The PDK used here is ASAP7 with modified .lib files: the timing, capacitance and power values were changed, while the .lef, .gds and wire RC files are unchanged. All results below are for the modified .lib, and differ from what the original PDK gives.

File: config.mk
export PLATFORM = asap7
export DESIGN_NAME = bit_stuffer
export DESIGN_NICKNAME = d
export VERILOG_FILES = /design/src/rtl/bit_stuffer.sv
export SDC_FILE = /design/constraint.sdc
export NUM_CORES = 1
export LEC_CHECK = 0
export ABC_AREA = 1
export BC_NLDM_LIB_FILES = /design/modified/asap7sc7p5t_AO_RVT_FF_nldm_211120.lib /design/modified/asap7sc7p5t_INVBUF_RVT_FF_nldm_220122.lib /design/modified/asap7sc7p5t_OA_RVT_FF_nldm_211120.lib /design/modified/asap7sc7p5t_SIMPLE_RVT_FF_nldm_211120.lib /design/modified/asap7sc7p5t_SEQ_RVT_FF_nldm_220123.lib
export BUFFER_PORTS_ARGS = -buffer_cell BUFx2_ASAP7_75t_R
export CORE_ASPECT_RATIO = 0.5
export CORE_MARGIN = 2
export CORE_UTILIZATION = 39
export CORNER = BC
export CTS_BUF_LIST = BUFx8_ASAP7_75t_R
export DETAILED_ROUTE_END_ITERATION = 16
export PLACE_DENSITY = 0.61
export SLEW_MARGIN = 15
export SYNTH_ARGS = -nofsm -noshare
export SYNTH_HDL_FRONTEND = slang
export SYNTH_SLANG_ARGS = --single-unit
File: constraint.sdc
# times in ps, capacitances in fF
create_clock -name clk -period 185 [get_ports clk]
set_input_delay 37 -clock clk [delete_from_list [all_inputs] [get_ports clk]]
set_output_delay 37 -clock clk [all_outputs]
set_load 1 [all_outputs]
File: src/rtl/bit_stuffer.sv
// USB transmit bit stuffer: inserts a 0 after every RUN_LEN consecutive 1s of the
// crc serial stream, stalling crc through pause while the stuff bit goes out.
module bit_stuffer #(
  parameter int RUN_LEN = 6,
  parameter int CNT_W   = 8
) (
  input  logic             clk,
  input  logic             rst,
  input  logic             s_in,
  input  logic             start_b,
  input  logic             endb,
  output logic             pause,
  output logic             s_out,
  output logic             out_valid,
  output logic             out_start,
  output logic             out_end,
  output logic [CNT_W-1:0] stuff_count
);

  localparam int ONES_W = $clog2(RUN_LEN + 1);

  typedef enum logic [1:0] {
    IDLE  = 2'd0,
    SEND  = 2'd1,
    STUFF = 2'd2
  } state_t;

  state_t            state_r, state_s;
  logic [ONES_W-1:0] ones_r, ones_s, ones_base_s;
  logic              end_pend_r, end_pend_s;
  logic [CNT_W-1:0]  cnt_r, cnt_s;
  logic              consume_s, run_hit_s;
  logic              s_out_r, valid_r, start_r, end_r, pause_r;
  logic              s_out_s, valid_s, start_s, end_s, pause_s;

  assign s_out       = s_out_r;
  assign out_valid   = valid_r;
  assign out_start   = start_r;
  assign out_end     = end_r;
  assign pause       = pause_r;
  assign stuff_count = cnt_r;

  // Decide whether the input bit is taken this cycle; start_b always opens a fresh packet
  always_comb begin
    consume_s   = 1'b0;
    ones_base_s = {ONES_W{1'b0}};
    if (start_b) begin
      consume_s   = 1'b1;
      ones_base_s = {ONES_W{1'b0}};
    end else if (state_r == SEND) begin
      consume_s   = 1'b1;
      ones_base_s = ones_r;
    end else begin
      consume_s   = 1'b0;
      ones_base_s = {ONES_W{1'b0}};
    end
    run_hit_s = consume_s && s_in && (ones_base_s == ONES_W'(RUN_LEN - 1));
  end

  // State register plus registered outputs and datapath
  always_ff @(posedge clk) begin
    if (rst) begin
      state_r    <= IDLE;
      ones_r     <= {ONES_W{1'b0}};
      end_pend_r <= 1'b0;
      cnt_r      <= {CNT_W{1'b0}};
      s_out_r    <= 1'b0;
      valid_r    <= 1'b0;
      start_r    <= 1'b0;
      end_r      <= 1'b0;
      pause_r    <= 1'b0;
    end else begin
      state_r    <= state_s;
      ones_r     <= ones_s;
      end_pend_r <= end_pend_s;
      cnt_r      <= cnt_s;
      s_out_r    <= s_out_s;
      valid_r    <= valid_s;
      start_r    <= start_s;
      end_r      <= end_s;
      pause_r    <= pause_s;
    end
  end

  // Next-state logic
  always_comb begin
    state_s = state_r;
    if (consume_s) begin
      if (run_hit_s) begin
        state_s = STUFF;
      end else if (endb) begin
        state_s = IDLE;
      end else begin
        state_s = SEND;
      end
    end else if (state_r == STUFF) begin
      state_s = end_pend_r ? IDLE : SEND;
    end else begin
      state_s = state_r;
    end
  end

  // Output and datapath next values
  always_comb begin
    s_out_s    = 1'b0;
    valid_s    = 1'b0;
    start_s    = 1'b0;
    end_s      = 1'b0;
    pause_s    = 1'b0;
    ones_s     = ones_r;
    end_pend_s = end_pend_r;
    cnt_s      = cnt_r;
    if (consume_s) begin
      s_out_s    = s_in;
      valid_s    = 1'b1;
      start_s    = start_b;
      // When the last bit completes a run, framing end moves to the stuff bit
      end_s      = endb & ~run_hit_s;
      end_pend_s = endb & run_hit_s;
      ones_s     = s_in ? (ones_base_s + ONES_W'(1)) : {ONES_W{1'b0}};
      cnt_s      = start_b ? {CNT_W{1'b0}} : cnt_r;
    end else if (state_r == STUFF) begin
      s_out_s    = 1'b0;
      valid_s    = 1'b1;
      pause_s    = 1'b1;
      end_s      = end_pend_r;
      end_pend_s = 1'b0;
      ones_s     = {ONES_W{1'b0}};
      cnt_s      = (cnt_r == {CNT_W{1'b1}}) ? cnt_r : (cnt_r + CNT_W'(1));
    end else begin
      s_out_s = 1'b0;
      valid_s = 1'b0;
    end
  end

endmodule

File: asap7_excerpts/config.mk
# Excerpt of asap7/config.mk
# A value set with ?= is a default, which the design's own settings replace.
export DONT_USE_CELLS          = *x1p*_ASAP7* *xp*_ASAP7*
export DONT_USE_CELLS          += SDF* ICG*
export IO_PLACER_H             ?= M4
export IO_PLACER_V             ?= M5
export MIN_ROUTING_LAYER       ?= M2
export MIN_CLK_ROUTING_LAYER   ?= M4
export MAX_ROUTING_LAYER       ?= M7
File: asap7_excerpts/tech.lef
# Excerpt of asap7/lef/asap7_tech_1x_201209.lef
LAYER M1
  TYPE ROUTING ;
  DIRECTION VERTICAL ;
  PITCH 0.036 ;
  WIDTH 0.018 ;
END M1
LAYER M2
  TYPE ROUTING ;
  DIRECTION HORIZONTAL ;
  WIDTH 0.018 ;
  PITCH 0.045 0.036 ;
END M2
LAYER M3
  TYPE ROUTING ;
  DIRECTION VERTICAL ;
  PITCH 0.036 ;
  WIDTH 0.018 ;
END M3
LAYER M4
  TYPE ROUTING ;
  DIRECTION HORIZONTAL ;
  PITCH 0.048 ;
  WIDTH 0.024 ;
END M4
LAYER M5
  TYPE ROUTING ;
  DIRECTION VERTICAL ;
  PITCH 0.048 ;
  WIDTH 0.024 ;
END M5
LAYER M6
  TYPE ROUTING ;
  DIRECTION HORIZONTAL ;
  PITCH 0.064 ;
  WIDTH 0.032 ;
END M6
LAYER M7
  TYPE ROUTING ;
  DIRECTION VERTICAL ;
  PITCH 0.064 ;
  WIDTH 0.032 ;
  TYPE ROUTING ;
  DIRECTION VERTICAL ;
END M7
# Excerpt of asap7/lef/asap7sc7p5t_28_R_1x_220121a.lef
SITE asap7sc7p5t
  CLASS CORE ;
  SIZE 0.054 BY 0.270 ;
END asap7sc7p5t
File: asap7_excerpts/setRC.tcl
# Excerpt of asap7/setRC.tcl
# kohm/um and fF/um, for estimates until the routed wires are extracted.
set_layer_rc -layer M2 -resistance 4.62311E-02 -capacitance 1.84542E-01
set_layer_rc -layer M3 -resistance 3.63251E-02 -capacitance 1.53955E-01
set_layer_rc -layer M4 -resistance 2.03083E-02 -capacitance 1.89434E-01
set_layer_rc -layer M5 -resistance 1.93005E-02 -capacitance 1.71593E-01
set_layer_rc -layer M6 -resistance 1.18619E-02 -capacitance 1.76146E-01
set_layer_rc -layer M7 -resistance 1.25311E-02 -capacitance 1.47030E-01
set_wire_rc -signal -resistance 3.23151E-02 -capacitance 1.73323E-01
set_wire_rc -clock -resistance 5.13971E-02 -capacitance 1.44549E-01
File: asap7_excerpts/modified/cells.lib
/* modified .lib: these are not the original PDK's values */
/* Excerpt of the modified library that the flow read. It holds, for a selection of cell families,
   the type with the most total area after synthesis (run 1). Some cells of the worst setup path
   after layout (run 1) are included. Delay tables are given for some arcs of that path, cut to the
   rows and columns near its slews and loads. Further tables are examples, with their first few
   index points only. Units and nominal conditions, the same in each file, are given once. Other
   cells, attributes and tables are omitted. */
/* /design/modified/asap7sc7p5t_AO_RVT_FF_nldm_211120.lib (modified) */
library (asap7sc7p5t_AO_RVT_FF_nldm_211120) {
  delay_model : table_lookup;
  capacitive_load_unit (1,ff);
  leakage_power_unit : "1pW";
  time_unit : "1ps";
  voltage_unit : "1V";
  input_threshold_pct_fall : 50;
  input_threshold_pct_rise : 50;
  nom_voltage : 0.77;
  output_threshold_pct_fall : 50;
  output_threshold_pct_rise : 50;
  slew_lower_threshold_pct_fall : 10;
  slew_lower_threshold_pct_rise : 10;
  slew_upper_threshold_pct_fall : 90;
  slew_upper_threshold_pct_rise : 90;
  lu_table_template (delay_template_7x7_x1) {
    variable_1 : input_net_transition;
    variable_2 : total_output_net_capacitance;
  }
  cell (AO21x1_ASAP7_75t_R) {
    area : 0.08748;
    leakage_power () {
      value : 58.2307;
    }
    pin (Y) {
      direction : output;
      function : "(A1 * A2) + (B)";
      timing () {
        related_pin : "A1";
        timing_sense : positive_unate;
        timing_type : combinational;
        cell_rise (delay_template_7x7_x1) {
          index_1 ("5, 10, 20");
          index_2 ("0.72, 1.44, 2.88");
          values ( \
            "15.751, 18.6568, 23.8614", \
            "16.8726, 19.783, 24.9807", \
            "18.7295, 21.6932, 26.9462" \
          );
        }
      }
    }
    pin (A1) {
      direction : input;
      capacitance : 0.601408;
    }
    pin (A2) {
      direction : input;
      capacitance : 0.615148;
    }
    pin (B) {
      direction : input;
      capacitance : 0.615429;
    }
  }
}
/* /design/modified/asap7sc7p5t_INVBUF_RVT_FF_nldm_220122.lib (modified) */
library (asap7sc7p5t_INVBUF_RVT_FF_nldm_211120) {
  lu_table_template (delay_template_7x7_x1) {
    variable_1 : input_net_transition;
    variable_2 : total_output_net_capacitance;
  }
  cell (BUFx3_ASAP7_75t_R) {
    area : 0.08748;
    pin (Y) {
      direction : output;
      function : "A";
      timing () {
        related_pin : "A";
        timing_sense : positive_unate;
        timing_type : combinational;
        cell_fall (delay_template_7x7_x1) {
          index_1 ("20, 40");
          index_2 ("1.44, 2.88, 5.76");
          values ( \
            "28.5162, 31.2334, 35.8212", \
            "36.2622, 39.197, 43.9883" \
          );
        }
      }
    }
    pin (A) {
      direction : input;
      capacitance : 0.596421;
    }
  }
  cell (BUFx6f_ASAP7_75t_R) {
    area : 0.1458;
    leakage_power () {
      value : 182.651;
    }
    pin (Y) {
      direction : output;
      function : "A";
      timing () {
        related_pin : "A";
        timing_sense : positive_unate;
        timing_type : combinational;
        cell_rise (delay_template_7x7_x1) {
          index_1 ("5, 10");
          index_2 ("2.88, 5.76");
          values ( \
            "18.8935, 21.7643", \
            "21.5563, 24.4126" \
          );
        }
      }
    }
    pin (A) {
      direction : input;
      capacitance : 1.14652;
    }
  }
  cell (INVx1_ASAP7_75t_R) {
    area : 0.04374;
    leakage_power () {
      value : 25.4406;
    }
    pin (Y) {
      direction : output;
      function : "!A";
    }
    pin (A) {
      direction : input;
      capacitance : 0.581159;
    }
  }
  cell (INVx3_ASAP7_75t_R) {
    area : 0.0729;
    pin (Y) {
      direction : output;
      function : "!A";
      timing () {
        related_pin : "A";
        timing_sense : negative_unate;
        timing_type : combinational;
        cell_rise (delay_template_7x7_x1) {
          index_1 ("10, 20");
          index_2 ("1.44, 2.88");
          values ( \
            "6.18669, 8.11318", \
            "8.08949, 10.6072" \
          );
        }
      }
    }
    pin (A) {
      direction : input;
      capacitance : 1.66553;
    }
  }
}
/* /design/modified/asap7sc7p5t_OA_RVT_FF_nldm_211120.lib (modified) */
library (asap7sc7p5t_OA_RVT_FF_nldm_211120) {
  lu_table_template (delay_template_7x7_x1) {
    variable_1 : input_net_transition;
    variable_2 : total_output_net_capacitance;
  }
  power_lut_template (power_template_7x7_x1) {
    variable_1 : input_transition_time;
    variable_2 : total_output_net_capacitance;
  }
  cell (OAI21x1_ASAP7_75t_R) {
    area : 0.11664;
    leakage_power () {
      value : 85.1644;
    }
    pin (Y) {
      direction : output;
      function : "(!A1 * !A2) + (!B)";
      timing () {
        related_pin : "A1";
        timing_sense : negative_unate;
        timing_type : combinational;
        cell_rise (delay_template_7x7_x1) {
          index_1 ("5, 10");
          index_2 ("0.72, 1.44");
          values ( \
            "9.37764, 11.7342", \
            "11.2293, 13.5489" \
          );
        }
      }
      internal_power () {
        related_pin : "B";
        when : "(!A1 * A2)";
        rise_power (power_template_7x7_x1) {
          index_1 ("5, 10");
          index_2 ("0.72, 1.44, 2.88");
          values ( \
            "0.502131, 0.51184, 0.525344", \
            "0.490498, 0.496357, 0.508736" \
          );
        }
      }
    }
    pin (A1) {
      direction : input;
      capacitance : 1.20203;
    }
    pin (A2) {
      direction : input;
      capacitance : 1.04655;
    }
    pin (B) {
      direction : input;
      capacitance : 1.33752;
    }
  }
}
/* /design/modified/asap7sc7p5t_SIMPLE_RVT_FF_nldm_211120.lib (modified) */
library (asap7sc7p5t_SIMPLE_RVT_FF_nldm_250407) {
  lu_table_template (delay_template_7x7) {
    variable_1 : input_net_transition;
    variable_2 : total_output_net_capacitance;
  }
  power_lut_template (power_template_7x7) {
    variable_1 : input_transition_time;
    variable_2 : total_output_net_capacitance;
  }
  cell (AND3x1_ASAP7_75t_R) {
    area : 0.08748;
    cell_leakage_power : 39.979;
    leakage_power () {
      value : 39.979;
    }
    pin (Y) {
      direction : output;
      function : "(A * B * C)";
      timing () {
        related_pin : "A";
        timing_sense : positive_unate;
        timing_type : combinational;
        cell_rise (delay_template_7x7) {
          index_1 ("5, 10, 20");
          index_2 ("0.72, 1.44");
          values ( \
            "22.1275, 25.7238", \
            "23.8915, 27.4678", \
            "27.3883, 30.9833" \
          );
        }
      }
    }
    pin (A) {
      direction : input;
      capacitance : 0.601056;
    }
    pin (B) {
      direction : input;
      capacitance : 0.563451;
    }
    pin (C) {
      direction : input;
      capacitance : 0.593784;
    }
  }
  cell (NAND2x1_ASAP7_75t_R) {
    area : 0.08748;
    cell_leakage_power : 40.1625;
    leakage_power () {
      value : 40.1625;
    }
    pin (Y) {
      direction : output;
      function : "(!A) + (!B)";
      timing () {
        related_pin : "A";
        timing_sense : negative_unate;
        timing_type : combinational;
        cell_rise (delay_template_7x7) {
          index_1 ("5, 10, 20");
          index_2 ("0.72, 1.44, 2.88");
          values ( \
            "9.38348, 11.8062, 16.5157", \
            "11.3667, 13.8039, 18.5454", \
            "14.8761, 17.776, 22.7044" \
          );
        }
      }
    }
    pin (A) {
      direction : input;
      capacitance : 0.722917;
    }
    pin (B) {
      direction : input;
      capacitance : 0.723969;
    }
  }
  cell (NOR2x1_ASAP7_75t_R) {
    area : 0.08748;
    cell_leakage_power : 42.2031;
    leakage_power () {
      value : 42.2031;
    }
    pin (Y) {
      direction : output;
      function : "(!A * !B)";
      timing () {
        related_pin : "A";
        timing_sense : negative_unate;
        timing_type : combinational;
        cell_rise (delay_template_7x7) {
          index_1 ("5, 10, 20");
          index_2 ("0.72, 1.44, 2.88");
          values ( \
            "6.31528, 8.07355, 11.5125", \
            "7.44964, 9.26403, 12.7202", \
            "8.91106, 11.0743, 14.9147" \
          );
        }
      }
      internal_power () {
        related_pin : "B";
        rise_power (power_template_7x7) {
          index_1 ("5, 10");
          index_2 ("0.72, 1.44, 2.88");
          values ( \
            "0.879993, 0.90033, 0.916686", \
            "0.857383, 0.874248, 0.896473" \
          );
        }
      }
    }
    pin (A) {
      direction : input;
      capacitance : 0.849763;
    }
    pin (B) {
      direction : input;
      capacitance : 0.861268;
    }
  }
  cell (OR4x1_ASAP7_75t_R) {
    area : 0.10206;
    cell_leakage_power : 42.3399;
    leakage_power () {
      value : 42.3399;
    }
    pin (Y) {
      direction : output;
      function : "(A) + (B) + (C) + (D)";
      timing () {
        related_pin : "A";
        timing_sense : positive_unate;
        timing_type : combinational;
        cell_rise (delay_template_7x7) {
          index_1 ("5, 10");
          index_2 ("0.72, 1.44, 2.88");
          values ( \
            "11.8815, 14.3348, 18.9356", \
            "13.5792, 16.0354, 20.6496" \
          );
        }
      }
    }
    pin (A) {
      direction : input;
      capacitance : 0.584668;
    }
    pin (B) {
      direction : input;
      capacitance : 0.546144;
    }
    pin (C) {
      direction : input;
      capacitance : 0.544977;
    }
    pin (D) {
      direction : input;
      capacitance : 0.561094;
    }
  }
}
/* /design/modified/asap7sc7p5t_SEQ_RVT_FF_nldm_220123.lib (modified) */
library (asap7sc7p5t_SEQ_RVT_FF_nldm_220123) {
  lu_table_template (delay_template_7x7) {
    variable_1 : input_net_transition;
    variable_2 : total_output_net_capacitance;
  }
  power_lut_template (passive_power_template_7x1) {
    variable_1 : input_transition_time;
  }
  cell (DFFHQNx1_ASAP7_75t_R) {
    area : 0.2916;
    leakage_power () {
      value : 119.051;
    }
    pin (QN) {
      direction : output;
      function : "IQN";
      timing () {
        related_pin : "CLK";
        timing_sense : non_unate;
        timing_type : rising_edge;
        cell_fall (delay_template_7x7) {
          index_1 ("10, 20");
          index_2 ("0.72, 1.44");
          values ( \
            "49.2692, 54.483", \
            "53.2331, 58.4483" \
          );
        }
      }
    }
    pin (CLK) {
      direction : input;
      capacitance : 0.375847;
      internal_power () {
        when : "(!D * !QN)";
        fall_power (passive_power_template_7x1) {
          index_1 ("5, 10");
          values ( \
            "0.766435, 0.760248" \
          );
        }
      }
    }
    pin (D) {
      direction : input;
      capacitance : 0.447372;
    }
    ff (IQN,IQNN) {
      clocked_on : "CLK";
      next_state : "!D";
    }
  }
}
Results with the modified .lib:
# Use of the excerpt's cells after synthesis (run 1)
[synth_cells_by_type] lib_cell="DFFHQNx1" count=19 area_um2=5.540
[synth_cells_by_type] lib_cell="NOR2x1" count=41 area_um2=3.587
[synth_cells_by_type] lib_cell="OAI21x1" count=11 area_um2=1.283
[synth_cells_by_type] lib_cell="NAND2x1" count=13 area_um2=1.137
[synth_cells_by_type] lib_cell="INVx1" count=25 area_um2=1.094
[synth_cells_by_type] lib_cell="AND3x1" count=4 area_um2=0.350
[synth_cells_by_type] lib_cell="BUFx6f" count=2 area_um2=0.292
[synth_cells_by_type] lib_cell="AO21x1" count=2 area_um2=0.175
[synth_cells_by_type] lib_cell="OR4x1" count=1 area_um2=0.102
[synth_cells_by_type] lib_cell="BUFx3" count=1 area_um2=0.087
[synth_cells_by_type] lib_cell="INVx3" count=1 area_um2=0.073
[synth_cells_by_type] lib_cell="types not in the excerpt (12)" count=34 area_um2=4.986
[synth_cells_by_type] lib_cell="total" count=154 area_um2=18.706

# Worst setup path after layout (run 1), arc by arc
# Loads are pin plus wire capacitance. Wire resistance can move a delay away from a plain table lookup.
[layout_path_start] path_type="register to output" launch_clk_at_ps=57.0
[layout_arcs] lib_cell="DFFHQNx1" arc="CLK -> QN" edge_in_out="rise -> fall" wire_delay_in_ps=0.0 input_slew_ps=16.4 load_fF=1.32 arc_delay_ps=56.1
[layout_arcs] lib_cell="BUFx3" arc="A -> Y" edge_in_out="fall -> fall" wire_delay_in_ps=0.1 input_slew_ps=24.1 load_fF=2.61 arc_delay_ps=32.3
[layout_arcs] lib_cell="INVx3" arc="A -> Y" edge_in_out="fall -> rise" wire_delay_in_ps=0.2 input_slew_ps=14.0 load_fF=2.11 arc_delay_ps=7.9
[layout_arcs] lib_cell="BUFx6f" arc="A -> Y" edge_in_out="rise -> rise" wire_delay_in_ps=0.2 input_slew_ps=9.3 load_fF=1.26 arc_delay_ps=19.5
[layout_capture] arrival_time_ps=173.5 required_ps=148.0 path_slack_ps=-25.5

Results with the modified .lib:
==> results of run 1 <==
==> metrics by stage <==
step                cells  worst slack [ps]
global placement      229            -5.409
global route          258            -31.27
floorplan             154            -19.38
finish                258            -25.49
CTS                   254            -26.27
detailed placement    229            -8.698
==> metal layers <==
| metal | track usage [%] | wire length, µm | vias up |
|---|---|---|---|
| M1 | - | - | 602 |
| M2 | 7.677 | 144 | 672 |
| M3 | 7.818 | 162 | 32 |
| M4 | 1.142 | 10 | 13 |
| M5 | 1.131 | 15 | 0 |
| M6 | 0 | 0 | 0 |
| M7 | 0 | 0 | - |
==> area by class of cell <==
class | count | area, µm²
clock buffer | 3 | 0.5249
clock inverter | 1 | 0.04374
fill | 242 | 17.35
inverter | 28 | 1.487
multi-input combinational | 103 | 11.93
sequential | 19 | 5.540
tap | 34 | 0.9914
timing repair buffer | 70 | 6.751
==> tightest hold or removal path, cell delays in order <==
cell	delay, ps
BUFx2	20
INVx1	13
NOR2x1	9
==> cell usage after synthesis <==
cell type  count  area, µm²
NOR2x2        12      1.750
NOR3x1         9      1.443
INVx1         25      1.094
AND3x1         4     0.3499
DFFHQNx1      19      5.540
AO21x1         2     0.1750
INVx4          1    0.08748
OR4x1          1     0.1021
NAND2x2        1     0.1458
BUFx2          1    0.07290
AND2x2         2     0.1750
AND3x4         1     0.2041
OAI21x1       11      1.283
NOR3x2         1     0.2916
BUFx3          1    0.08748
BUFx6f         2     0.2916
NAND2x1       13      1.137
NAND3x2        1     0.2916
OA21x2         3     0.3062
INVx2          1    0.05832
NOR2x1        41      3.587
INVx3          1    0.07290
NAND3x1        1     0.1604
==> logic make-up (layout without fill, tap and decap cells) <==
family | after synthesis | after routing | synth area share, %
AND/OR/NAND/NOR | 87 | 87 | 51.52
AO/OA/AOI/OAI | 16 | 16 | 9.431
buffers and inverters | 32 | 102 | 9.431
flip-flops | 19 | 19 | 29.62
==> sequential cells by signal (all words and copies together), names as in the netlist <==
signal,flops
end_pend_r,1
ones_r,3
out_end,1
out_start,1
out_valid,1
pause,1
s_out,1
state_r,2
stuff_count,8
==> timing repair <==
action / in CTS / in global routing
cloned: 0 / 0
hold buffers: 1 / 0
pin swaps: 6 / 18
setup endpoints to repair: 10 / 22
endpoints found under the hold margin: 1 / 0
gates resized for setup: 28 / 11
setup buffers: 20 / 6
==> power by group <==
group | internal, mW | switching, mW | total, mW
clock network | 0.0806 | 0.0421 | 0.123
registers | 0.166 | 0.00192 | 0.168
logic | 0.0318 | 0.0303 | 0.0621
total | 0.278 | 0.0743 | 0.353
==> worst max path at each step <==
stage / startpoint / slack [ps] / to
5_1_grt: stuff_count[2]$_SDFFE_PP0P_ / -31 / stuff_count[2]
4_1_cts: stuff_count[2]$_SDFFE_PP0P_ / -26 / stuff_count[2]
2_1_floorplan: stuff_count[4]$_SDFFE_PP0P_ / -19 / stuff_count[6]$_SDFFE_PP0P_
3_5_place_dp: state_r[1]$_SDFFE_PP0P_ / -9 / state_r[0]$_SDFFE_PP0P_
6_report: stuff_count[2]$_SDFFE_PP0P_ / -25 / stuff_count[2]
3_3_place_gp: state_r[1]$_SDFFE_PP0P_ / -5 / ones_r[2]$_SDFFE_PP0P_
==> results.yml, run 1 <==
route:
  vias: 1319
  wl_per_cell_um: 1.287
  ant_nets: 0
  vias_per_cell: 5.112
  drc_errors: 0
  dr.pass1.iters: 2
  drt_iter0_drc: 8
  wl_um: 332
outcome:
  outcome: "complete, but fails checks"
  violations: "negative setup slack"
sta:
  drv_slew: 0
  skew_ps: 1.403
  tns_ps: -233.5
  timing.final.crit_share_pct: 113.8
  final_hold_viol_count: 0
  slew_headroom_pct: 84.13
  worstMarginPinSlew_ps: 50.79
  holdWs_ps: 3.204
  min_period_ps: 210.5
  setup_viol: 17
  max_freq_ghz: 4.751
  rsz0062_at_grt: "true"
  setup_slack_ps: -25.49
setup_path:
  critPathBufInv: 3
  reg2reg_slack_ps: -12
  timing.rr.start: "stuff_count[3]$_SDFFE_PP0P_"
  worst-path-max-fanout: 2
  worst_setup_path_start_kind: "flop"
  r2r_cells: 9
  worstReg2RegEnd: "stuff_count[5]$_SDFFE_PP0P_"
  end_kind: "output pin"
  cp_slowest_cell: "DFFHQNx1"
  crit_type: "flop to output pin"
  cpPeakStageDelay_ps: 56
  crit_chain: "BUFx3 -> INVx3 -> BUFx6f"
  critPathTopFamily: "buffers and inverters"
  path_depth: 3
  worstPathArrival_ps: 173
  cp.required_ps: 148
yosys:
  synth_area_per_cell_um2: 0.1215
  synth_cell_types: 23
  syn_nets: 159
  ys_ff_latch: 19
  syn-cell-area_um2: 18.71
  yosysWarningCount: 1
  postSynthCellCount: 154
  ys_seq_area_share_pct: 29.62
final_layout:
  insertedDiodeCount: 0
  drive_gt1_share_pct: 50.45
  final_nets: 230
  layout_common_cells: "48 x BUFx3, 35 x NOR2x1, 19 x INVx1, 19 x DFFHQNx1, 18 x NOR2x2"
  finalInstanceArea_um2: 27.26
  fin_util_pct: 61.11
  area_growth_pct: 45.75
  final_common_cell: "BUFx3"
min_path:
  hold_class: "input port to flop"
  worstHoldPathCells: 3
  whs_endpoint: "s_out$_SDFF_PP0_"
  min_from: "s_in"
floorplan:
  die_x_um: 13.79
  rows: 17
  core_um2: 44.61
  start_util_pct: 41.93
  io_pins: 18
  fp.dieH_um: 8.897
  dieArea_um2: 122.7
pwr:
  p_per_area_nw_per_um2: 12930
  p_leak_nw: 15.06
  p_total_mw: 0.3526
  vdd_drop_max_mv: 5.747
clock_network:
  cts_tree: "done"
  cts_buffer_depth: 2
  clkSinkCount: 19
  htree_levels: 1
  clk_latency_ps: 57
  clk_pin_slew_ps: 17
  cts_root_buffer: "BUFx8"
  cts_inserted_buffers: 3
place:
  dpl_cell_area_um2: 23.18
  io_buffers: 17
  place_hpwl_um: 269
  gp_congestion: 0.5211
job:
  drv_cap: 0
grt:
  grt_overflow: 0
  grt_pass1_vias: 1358
  grt_pass1_wl_um: 595
  track_usage_pct: 3.684
  grt_max_degree: 11
No activity file was read; power rests on OpenSTA's default activity.
==> run 2, diff against run 1 <==
--- a/config.mk
+++ b/config.mk
@@ -8,11 +8,9 @@
 export ABC_AREA = 1
 export BC_NLDM_LIB_FILES = /design/modified/asap7sc7p5t_AO_RVT_FF_nldm_211120.lib /design/modified/asap7sc7p5t_INVBUF_RVT_FF_nldm_220122.lib /design/modified/asap7sc7p5t_OA_RVT_FF_nldm_211120.lib /design/modified/asap7sc7p5t_SIMPLE_RVT_FF_nldm_211120.lib /design/modified/asap7sc7p5t_SEQ_RVT_FF_nldm_220123.lib
 export BUFFER_PORTS_ARGS = -buffer_cell BUFx2_ASAP7_75t_R
-export CORE_ASPECT_RATIO = 0.5
-export CORE_MARGIN = 2
+export CORE_ASPECT_RATIO = 0.6
 export CORE_UTILIZATION = 39
 export CORNER = BC
-export CTS_BUF_LIST = BUFx8_ASAP7_75t_R
 export DETAILED_ROUTE_END_ITERATION = 16
 export PLACE_DENSITY = 0.61
 export SLEW_MARGIN = 15
Results with the modified .lib:
==> results.yml, run 2 (synthesis gave the netlist of run 1 again) <==
floorplan:
  rows: 19
  die_x_um: 10.94
  io_pins: 18
  fp.dieH_um: 7.364
  start_util_pct: 40.93
  dieArea_um2: 80.56
  core_um2: 45.71
clock_network:
  cts_root_buffer: "BUFx2"
  clk_latency_ps: 56
  cts_buffer_depth: 2
  clkSinkCount: 19
  clk_pin_slew_ps: 34
  htree_levels: 1
  cts_inserted_buffers: 3
  cts_tree: "done"
sta:
  setup_viol: 19
  setup_slack_ps: -32.30
  slew_headroom_pct: 85.89
  skew_ps: 4.673
  rsz0062_at_grt: "true"
  tns_ps: -393.8
  min_period_ps: 217.3
  timing.final.crit_share_pct: 117.5
  max_freq_ghz: 4.602
  worstMarginPinSlew_ps: 45.14
  final_hold_viol_count: 0
  holdWs_ps: 10.45
  drv_slew: 0
route:
  ant_nets: 0
  drt_iter0_drc: 14
  m3_wirelength_um: 158
  vias_per_cell: 5.362
  wl_um: 363
  wl_m4_um: 31
  wl_per_cell_um: 1.354
  dr.pass1.iters: 4
  drc_errors: 0
  wl_m2_um: 161
  vias: 1437
setup_path:
  cp.required_ps: 148
  cpPeakStageDelay_ps: 63
  worst-path-max-fanout: 2
  cp_slowest_cell: "DFFHQNx1"
  worstPathArrival_ps: 180
  crit_type: "flop to output pin"
  end_kind: "output pin"
  worst_setup_path_start_kind: "flop"
  crit_chain: "BUFx3 -> INVx2 -> BUFx6f"
final_layout:
  final_common_cell: "BUFx3"
  drive_gt1_share_pct: 51.30
  fin_util_pct: 60.10
  insertedDiodeCount: 0
  largest_reg_flops: 8
  layout_common_cells: "61 x BUFx3, 37 x NOR2x1, 19 x DFFHQNx1"
  final_nets: 236
  area_growth_pct: 46.84
  finalInstanceArea_um2: 27.47
  fin_cells: 268
pwr:
  p_leak_nw: 15.13
  p_total_mw: 0.3021
  p_per_area_nw_per_um2: 11000
  vdd_drop_max_mv: 3.964
place:
  dpl_cell_area_um2: 23.12
  place_hpwl_um: 268
  io_buffers: 17
  place_ws_ps: -10.64
  gp_congestion: 0.5029
  dp_cells: 233
grt:
  grt_overflow: 0
  grt_pass1_vias: 1399
  grt_max_degree: 11
  grt_pass1_wl_um: 608
  track_usage_pct: 6.018
min_path:
  hold_class: "input port to flop"
outcome:
  violations: "negative setup slack"
  outcome: "complete, but fails checks"
job:
  drv_cap: 0
run 2: cell types whose count changed in the layout (fill, tap and decap cells not counted), sizes merged:
cell and delta:
INV -1, BUF +7
run 2: worst paths after layout:
path	start	endpoint	slack [ps]	cells after the start
setup / recovery	stuff_count[1]$_SDFFE_PP0P_	stuff_count[1]	-32	3
hold / removal	s_in	ones_r[0]$_SDFFE_PP0P_	10	4
setup reg to reg	stuff_count[1]$_SDFFE_PP0P_	stuff_count[7]$_SDFFE_PP0P_	-27	9
hold reg to reg	ones_r[1]$_SDFFE_PP0P_	ones_r[1]$_SDFFE_PP0P_	65	3
run 2: per-layer routing:
metal | up-vias | global-route usage [%] | part of all wire, %
M4 | 8 | 2.326 | 8.5
M6 | 0 | 0 | 0
M5 | 0 | 1.578 | 3.0
M7 | - | 0 | 0
M2 | 747 | 13.60 | 44
M1 | 613 | - | -
M3 | 69 | 11.70 | 44
run 2: report_power, final:
part | switching, mW | internal (mW)
Sequential | 0.00201 | 0.166
Combinational | 0.0311 | 0.0332
Clock | 0.0390 | 0.0312
run 2: layout make-up:
class	count	area (µm²)
Multi-Input combinational cell	103	11.88
Tap cell	38	1.108
Inverter	28	1.487
Sequential cell	19	5.540
Clock buffer	4	0.2916
Fill cell	258	18.24
Timing Repair Buffer	76	7.159
run 2: what timing repair did:
| item | in CTS | in global routing |
|---|---|---|
| setup buffers | 22 | 8 |
| resized for setup | 29 | 11 |
| gates cloned | 0 | 0 |
| endpoints found under the hold margin | 1 | 0 |
| hold buffers | 1 | 0 |
| pin swaps | 1 | 11 |
| setup endpoints to repair | 21 | 28 |
run 2: critical path: cells and delay by family, from the launching register on:
family                 cells  cell delay, ps
flip-flops                 1              63
buffers and inverters      3              61
==> run 3, diff against run 2 <==
--- a/config.mk
+++ b/config.mk
@@ -12,8 +12,10 @@
 export CORE_UTILIZATION = 39
 export CORNER = BC
 export DETAILED_ROUTE_END_ITERATION = 16
-export PLACE_DENSITY = 0.61
+export GPL_TIMING_DRIVEN = 0
+export PLACE_DENSITY = 0.68
 export SLEW_MARGIN = 15
 export SYNTH_ARGS = -nofsm -noshare
 export SYNTH_HDL_FRONTEND = slang
 export SYNTH_SLANG_ARGS = --single-unit
+export TNS_END_PERCENT = 100
Results with the modified .lib:
==> results.yml, run 3 (synthesis gave the netlist of run 1 again) <==
outcome:
  outcome: "complete, but fails checks"
  violations: "negative setup slack"
final_layout:
  final_common_cell: "BUFx3"
  drive_gt1_share_pct: 44.34
  fin_util_pct: 55.60
  final_nets: 218
  multi_input_area_um2: 11.58
  insertedDiodeCount: 0
  seq_area_um2: 5.555
  fillCellCount: 210
  area_growth_pct: 35.85
  largest_reg_flops: 8
  layout_common_cells: "44 x BUFx3, 39 x NOR2x1, 21 x INVx1"
floorplan:
  die_x_um: 10.94
  rows: 19
  fp.dieH_um: 7.364
  io_pins: 18
  dieArea_um2: 80.56
  core_um2: 45.71
  start_util_pct: 40.93
grt:
  track_usage_pct: 5.929
  grt_pass1_wl_um: 598
  grt_pass1_vias: 1345
  grt_overflow: 0
  grt_max_degree: 11
setup_path:
  worst-path-max-fanout: 4
  r2r_cells: 9
  crit_type: "flop to output pin"
  worstPathArrival_ps: 176
  worst_setup_path_start_kind: "flop"
  end_kind: "output pin"
  cp.required_ps: 148
  reg2reg_slack_ps: -23
  timing.rr.start: "stuff_count[4]$_SDFFE_PP0P_"
  worstReg2RegEnd: "stuff_count[5]$_SDFFE_PP0P_"
place:
  gp_congestion: 0.5183
  io_buffers: 15
  place_ws_ps: -33.83
  place_hpwl_um: 240.5
route:
  wl_m4_um: 25
  drc_errors: 0
  wl_per_cell_um: 1.408
  dr.pass1.iters: 2
  vias: 1353
  m3_wirelength_um: 171
  wl_um: 352
  vias_per_cell: 5.412
  drt_iter0_drc: 18
  wl_m2_um: 145
  ant_nets: 0
  top_layer_used: "M5"
clock_network:
  htree_levels: 1
  cts_inserted_buffers: 3
  cts_root_buffer: "BUFx2"
  cts_tree: "done"
  clkSinkCount: 19
  clk_latency_ps: 56
  clk_pin_slew_ps: 34
  cts_buffer_depth: 2
min_path:
  hold_class: "input port to flop"
  worstHoldPathCells: 3
  min_from: "s_in"
  whs_endpoint: "s_out$_SDFF_PP0_"
sta:
  final_hold_viol_count: 0
  worstMarginPinSlew_ps: 58.33
  timing.final.crit_share_pct: 115.2
  drv_slew: 0
  max_freq_ghz: 4.692
  slew_headroom_pct: 81.77
  min_period_ps: 213.1
  setup_slack_ps: -28.15
  rsz0062_at_grt: "true"
  skew_ps: 3.582
  setup_viol: 21
pwr:
  p_per_area_nw_per_um2: 11700
  p_leak_nw: 13.24
  vdd_drop_max_mv: 3.269
job:
  drv_cap: 0
run 3: cell count changes in the layout (fill, tap and decap cells not counted), sizes merged:
cell | before | now
BUF | 80 | 62
run 3: stage by stage:
stage	TNS, ps	cells	instance area (µm²)	hold WS (ps)	power [mW]
final	-326.7	250	25.41	5.650	0.2974
after detailed placement	-287.9	207	20.92	61.32	0.2188
after global placement	-269.1	207	20.92	60.92	0.2184
after global routing	-486.8	250	25.41	3.606	0.3063
after floorplan	-128.7	154	18.72	38.24	0.2111
after CTS	-328.9	241	24.51	0.1276	0.2959
run 3: power breakdown:
group          switching [mW]  internal (mW)  total [mW]
clock                  0.0403         0.0312      0.0716
sequential            0.00228          0.166       0.168
combinational          0.0294         0.0286      0.0580
total                  0.0720          0.225       0.297
run 3: worst max-delay path by stage:
stage | startpoint | endpoint | slack, ps | depth (start not counted)
floorplan | stuff_count[4]$_SDFFE_PP0P_ | stuff_count[6]$_SDFFE_PP0P_ | -19 | 9
global placement | stuff_count[2]$_SDFFE_PP0P_ | stuff_count[2]$_SDFFE_PP0P_ | -31 | 8
detailed placement | stuff_count[2]$_SDFFE_PP0P_ | stuff_count[5]$_SDFFE_PP0P_ | -34 | 8
CTS | stuff_count[5]$_SDFFE_PP0P_ | stuff_count[5] | -27 | 2
global route | stuff_count[5]$_SDFFE_PP0P_ | stuff_count[5] | -35 | 2
finish | stuff_count[5]$_SDFFE_PP0P_ | stuff_count[5] | -28 | 2
run 3: layout make-up:
cell class                      instances  share of cell area (%)
Sequential cell                        19                   21.86
Buffer                                  4                   1.779
Multi-Input combinational cell        103                   45.55
Inverter                               28                   5.622
Timing Repair Buffer                   54                   19.68
Clock buffer                            4                   1.147
Tap cell                               38                   4.360
run 3: layer usage:
| metal | up-vias | GRT usage [%] |
|---|---|---|
| M1 | 578 | - |
| M2 | 713 | 12.21 |
| M3 | 51 | 12.74 |
| M4 | 11 | 2.177 |
| M5 | 0 | 1.578 |
| M6 | 0 | 0 |
| M7 | - | 0 |
run 3: repair_timing:
item | in CTS | in global routing
setup buffers | 28 | 8
setup endpoints to repair | 23 | 28
hold buffers | 2 | 1
hold endpoints to repair | 2 | 1
resized for setup | 21 | 6
pin swaps | 11 | 8
run 3: critical path, stage by stage, from the launching register on:
cell      delay [ps]
DFFHQNx1          75
INVx1             18
BUFx3             27
